===== src/rtl/uart_pkg.sv =====
// rtl/uart_pkg.sv - shared ASCII constants and state encodings for the UART hex printer
package uart_pkg;

  localparam logic [7:0] ASC_0  = 8'h30;
  localparam logic [7:0] ASC_A  = 8'h41;
  localparam logic [7:0] ASC_X  = 8'h78;
  localparam logic [7:0] ASC_CR = 8'h0D;
  localparam logic [7:0] ASC_LF = 8'h0A;

  typedef enum logic [2:0] {
    S_IDLE = 3'd0,
    S_PFX0 = 3'd1,
    S_PFX1 = 3'd2,
    S_HEX  = 3'd3,
    S_EOL0 = 3'd4,
    S_EOL1 = 3'd5,
    S_DONE = 3'd6
  } state_t;

  // Optional states are skipped by jumping straight to the next one that exists.
  function automatic state_t after_idle(input int prefix_en);
    return (prefix_en != 0) ? S_PFX0 : S_HEX;
  endfunction

  function automatic state_t after_hex(input int eol);
    return (eol != 0) ? S_EOL0 : S_DONE;
  endfunction

  function automatic state_t after_eol0(input int eol);
    return (eol == 2) ? S_EOL1 : S_DONE;
  endfunction

endpackage


===== src/rtl/hex_nibble_ascii.sv =====
// rtl/hex_nibble_ascii.sv - combinational nibble to upper-case ASCII hex digit
module hex_nibble_ascii
  import uart_pkg::*;
(
  input  logic [3:0] nib_i,
  output logic [7:0] ascii_o
);

  always_comb begin
    ascii_o = 8'h00;
    if (nib_i < 4'd10) ascii_o = ASC_0 + {4'h0, nib_i};
    else               ascii_o = ASC_A + {4'h0, nib_i} - 8'd10;
  end

endmodule


===== src/rtl/uart_hex_tx.sv =====
// rtl/uart_hex_tx.sv - prints one word as "0x"-prefixed upper-case hex text into a TX FIFO write port
module uart_hex_tx
  import uart_pkg::*;
#(
  parameter int DATA_W    = 32,
  parameter int PREFIX_EN = 1,
  parameter int EOL       = 2
) (
  input  logic              clk_i,
  input  logic              rst_ni,
  input  logic              start_i,
  input  logic [DATA_W-1:0] data_i,
  output logic              ready_o,
  output logic              wr_en_o,
  output logic [7:0]        dout_o,
  input  logic              full_i,
  output logic              done_o
);

  localparam int NIB   = DATA_W / 4;
  localparam int CNT_W = $clog2(NIB + 1);
  localparam logic [CNT_W-1:0] LAST_NIB = CNT_W'(NIB - 1);

  state_t              state_q, state_d;
  logic [DATA_W-1:0]   shreg_q;
  logic [CNT_W-1:0]    cnt_q;
  logic                ready_q, done_q;
  logic                emit;
  logic [7:0]          hex_char;

  hex_nibble_ascii u_nib (
    .nib_i   (shreg_q[DATA_W-1 -: 4]),
    .ascii_o (hex_char)
  );

  assign emit    = (state_q == S_PFX0) || (state_q == S_PFX1) || (state_q == S_HEX) ||
                   (state_q == S_EOL0) || (state_q == S_EOL1);
  assign wr_en_o = emit && !full_i;
  assign ready_o = ready_q;
  assign done_o  = done_q;

  always_comb begin
    dout_o = 8'h00;
    case (state_q)
      S_PFX0:  dout_o = ASC_0;
      S_PFX1:  dout_o = ASC_X;
      S_HEX:   dout_o = hex_char;
      S_EOL0:  dout_o = (EOL == 2) ? ASC_CR : ASC_LF;
      S_EOL1:  dout_o = ASC_LF;
      default: dout_o = 8'h00;
    endcase
  end

  // Emit states only move on a write, so a full FIFO simply freezes the frame.
  always_comb begin
    state_d = state_q;
    case (state_q)
      S_IDLE:  if (start_i) state_d = after_idle(PREFIX_EN);
      S_PFX0:  if (wr_en_o) state_d = S_PFX1;
      S_PFX1:  if (wr_en_o) state_d = S_HEX;
      S_HEX:   if (wr_en_o && cnt_q == LAST_NIB) state_d = after_hex(EOL);
      S_EOL0:  if (wr_en_o) state_d = after_eol0(EOL);
      S_EOL1:  if (wr_en_o) state_d = S_DONE;
      S_DONE:  state_d = S_IDLE;
      default: state_d = S_IDLE;
    endcase
  end

  always_ff @(posedge clk_i or negedge rst_ni) begin
    if (!rst_ni) begin
      state_q <= S_IDLE;
      shreg_q <= '0;
      cnt_q   <= '0;
      ready_q <= 1'b1;
      done_q  <= 1'b0;
    end else begin
      state_q <= state_d;
      ready_q <= (state_d == S_IDLE);
      done_q  <= (state_d == S_DONE);
      if (state_q == S_IDLE && start_i) begin
        shreg_q <= data_i;
        cnt_q   <= '0;
      end else if (state_q == S_HEX && wr_en_o) begin
        shreg_q <= shreg_q << 4;
        cnt_q   <= cnt_q + 1'b1;
      end
    end
  end

endmodule


===== config.mk =====
export PLATFORM = asap7
export DESIGN_NAME = uart_hex_tx
export DESIGN_NICKNAME = d
export VERILOG_FILES = /design/src/rtl/uart_pkg.sv /design/src/rtl/hex_nibble_ascii.sv /design/src/rtl/uart_hex_tx.sv
export SDC_FILE = /design/constraint.sdc
export NUM_CORES = 1
export LEC_CHECK = 0
export BUFFER_PORTS_ARGS = -buffer_cell BUFx2_ASAP7_75t_R
export CAP_MARGIN = 20
export CORE_UTILIZATION = 50
export CORNER = TC
export CTS_CLUSTER_DIAMETER = 20
export DETAILED_ROUTE_END_ITERATION = 16
export GPL_TIMING_DRIVEN = 0
export PLACE_DENSITY_LB_ADDON = 0.08
export SKIP_LAST_GASP = 1
export SYNTH_ARGS = -nofsm -noshare
export SYNTH_HDL_FRONTEND = slang
export SYNTH_SLANG_ARGS = --single-unit

===== constraint.sdc =====
# times in ps, capacitances in fF
create_clock -name clk_i -period 310 [get_ports clk_i]
set_clock_uncertainty 10 [all_clocks]
set_input_delay 93 -clock clk_i [delete_from_list [all_inputs] [get_ports clk_i]]
set_output_delay 93 -clock clk_i [all_outputs]
set_load 3 [all_outputs]

==> metrics.md <==
| Metric | Value |
|---|---|
| Status | complete, but fails checks |
| Failing checks | setup timing |
| Worst-Margin Slew | ~180 ps |
| Total grt overflow | 0 |
| Clock root cell | BUFx2 |
| Final WL | between 600 and 700 µm |
| Clock Pin Slew Worst Setup and Hold Paths | between 30 and 40 ps |
| R2R setup slack | 6 ps |
| Fill count | 358 |
| IO Port Bufs | 45 |
| Worst setup margin | -45.2 ps |
| Setup crit end kind | output pin |
| First-pass GRT wire length | approximately 1100 µm |
| Synth Cell Area | around 31 µm² |
| Slew margin rel. | 0.439 |
| Flops & latches, synth | roughly 40 |
| Async S/R FF share, synth | 1.00 |
| Pre-CTS WS | -13.8 ps |
| Hold Violations, Final | 0 |
| Core Area | a little under 60 µm² |
| Fin crit period | about 360 ps |
| Die W | 9.91 µm |
| Post-layout util | 0.683 |
| Multi-input logic area | roughly 12 µm² |
| Worst Setup Start Kind | flip-flop |
| Largest net degree at the start of global routing | between 40 and 50 |
| Leakage power | roughly 0.029 µW |
| Maxcap violations | 0 |
| CP max FO | 2 |
| GR Util All Layers | 0.0835 |
| Post-DRT Antenna Nets | 0 |
| Final setup violation count | 8 |
| Setup TNS | -289 ps |
| Placed Cells | 349 |
| Sequential element share of the synthesized area | 0.497 |
| Fin nets | 349 |
| Maximum VDD drop | a little over 4 mV |
| Mean Syn Cell Area | between 0.15 and 0.2 µm² |
| I/O Pins | 47 |
| FMAX | between 2000 and 3000 MHz |
| Period utilization | 1.15 |
| Top FF cell, synth | DFFASRHQNx1 |
| TritonCTS Buffers | 5 |
| DR pass1 iterations | 4 |
| Die ar. | just under 100 µm² |
| CTS Buffer Depth | 2 |
| WS Path Type | reg -> out |
| Critical path arrival | approximately 250 ps |
| Row cnt | 28 |
| Final Cell Area | a little over 40 µm² |
| H-tree depth reported by CTS | 2 |
| Pwr Density | 19,800 mW/mm² |
| ANT cells | 0 |
| Layout cell share with drive strength beyond 1 | 0.404 |
| Drt drc | 0 |
| Initial Util | 0.528 |
| DR iter-0 viols | 30 |
| Clock latency on the worst-skew pair | between 50 and 60 ps |
| CTS Sinks | between 40 and 50 |
| Vias in the first global route | roughly 2,400 |
| Reg area | about 16 µm² |
| CTS tree | done |
| Drt via density | roughly 6.3 |
| Max-slew violations | 0 |
| Final cell count without fillers | between 300 and 400 |
| Worst endpoint required time | 207 ps |
| Synthesis-to-layout area growth | 29.3% |
| Post-Syn Instances | approximately 210 |
| Placed Instance Area | 37.9 µm² |
| Vias | roughly 2,300 |
| RSZ-0062 raised after global routing | true |
| Hold/Removal Path Class | in -> reg |
| Final Wtd Congestion | about 0.56 |
| Syn. warnings | 1 |
| Die H | 9.91 µm |
| Distinct cell type count after synthesis | 33 |
| Final HPWL DP | between 400 and 500 µm |
| DR WL/cell | 1.72 µm |
==> area by class of cell <==
class | instances | share of cell area
Multi-Input combinational cell | 108 | 0.303
Timing Repair Buffer | 59 | 0.124
Sequential cell | 41 | 0.385
Inverter | 40 | 0.0458
Tie cell | 42 | 0.0455
Clock buffer | 6 | 0.0141
Buffer | 16 | 0.0426
Tap cell | 56 | 0.0404
==> state kept, by name (all words and copies together), names as in the netlist <==
name     flops
done_o       1
cnt_q        4
ready_o      1
state_q      3
shreg_q     32
==> final timing paths <==
path                                    startpoint                       to  cells after the start
min in group asynchronous                   rst_ni  shreg_q[16]$_DFFE_PN0P_                      1
hold / removal                           data_i[0]   shreg_q[0]$_DFFE_PN0P_                      2
setup reg to reg              state_q[0]$_DFF_PN0_  shreg_q[17]$_DFFE_PN0P_                      8
setup / recovery           shreg_q[31]$_DFFE_PN0P_                dout_o[5]                      5
hold reg to reg             shreg_q[0]$_DFFE_PN0P_   shreg_q[0]$_DFFE_PN0P_                      2
max in group asynchronous                   rst_ni        ready_o$_DFF_PN1_                      1
==> critical path, cell delays in order, from the launching register on <==
cell and delay (ps):
DFFASRHQNx1 67, AO21x1 30, OR3x1 28, OA211x2 37, BUFx3 20, BUFx6f 17
==> cell usage in the layout (no fill, tap or decap), drive strengths merged <==
cell	count
INV	40
AO32	30
NAND3	1
XOR2	2
AOI21	6
AO21	29
AND2	7
TIEHI	41
BUF	81
DFFASRHQN	41
AO221	4
NOR3	1
OR3	2
XNOR2	2
OA211	1
OA21	3
TIELO	1
OR5	1
AND4	2
OR2	1
NAND2	2
NOR2	7
AO22	2
AND3	5
==> through the flow <==
step / power [µW] / hold slack (ps)
finish: 800 / 46.8
global route: 829 / 43.4
CTS: 790 / 46.1
detailed placement: 652 / 52.9
global placement: 648 / 52.3
floorplan: 584 / 49.6
==> per-layer routing <==
layer | global-route usage | wire, µm | up-vias
M1 | - | - | 892
M3 | 0.166 | 311 | 139
M2 | 0.182 | 229 | 1266
M5 | 0.0323 | 32 | 0
M7 | 0 | 0 | -
M6 | 0 | 0 | 0
M4 | 0.0294 | 57 | 34
==> synth_stat cells, types with 2 or more instances <==
cell	instances	area, µm²
AO22x1	2	0.262
AO21x1	9	0.787
BUFx4f	3	0.350
AND4x1	2	0.204
XOR2x2	2	0.321
OR3x1	2	0.175
BUFx2	8	0.583
NOR2x2	2	0.292
NOR2x1	5	0.437
BUFx6f	5	0.729
NAND2x1	2	0.175
INVx1	39	1.71
AO221x1	4	0.583
OA21x2	3	0.306
AND3x4	2	0.408
AND2x2	6	0.525
AND3x1	3	0.262
AO21x2	20	2.04
AOI21x1	6	0.700
DFFASRHQNx1	41	15.5
AO32x1	30	3.50
==> what timing repair did <==
| action | CTS | global route |
|---|---|---|
| setup endpoints to repair | 8 | 8 |
| hold buffers | 0 | 0 |
| gates resized for setup | 24 | 2 |
| gates cloned | 0 | 0 |
| pin swaps | 9 | 1 |
| setup buffers | 13 | 1 |
==> where the power goes <==
part | total [µW] | switching [µW] | internal, µW
logic | 453 | 202 | 251
clock network | 76.3 | 46.2 | 30.1
registers | 270 | 36.7 | 234
==> cell families after synthesis <==
group,after synthesis,share of synthesized area
AO/OA/AOI/OAI,75,0.266
XOR/XNOR,4,0.0210
buffers and inverters,57,0.112
flip-flops,41,0.497
other,2,0.00280
AND/OR/NAND/NOR,29,0.101
Note: power is estimated with default switching activity, not from simulation.
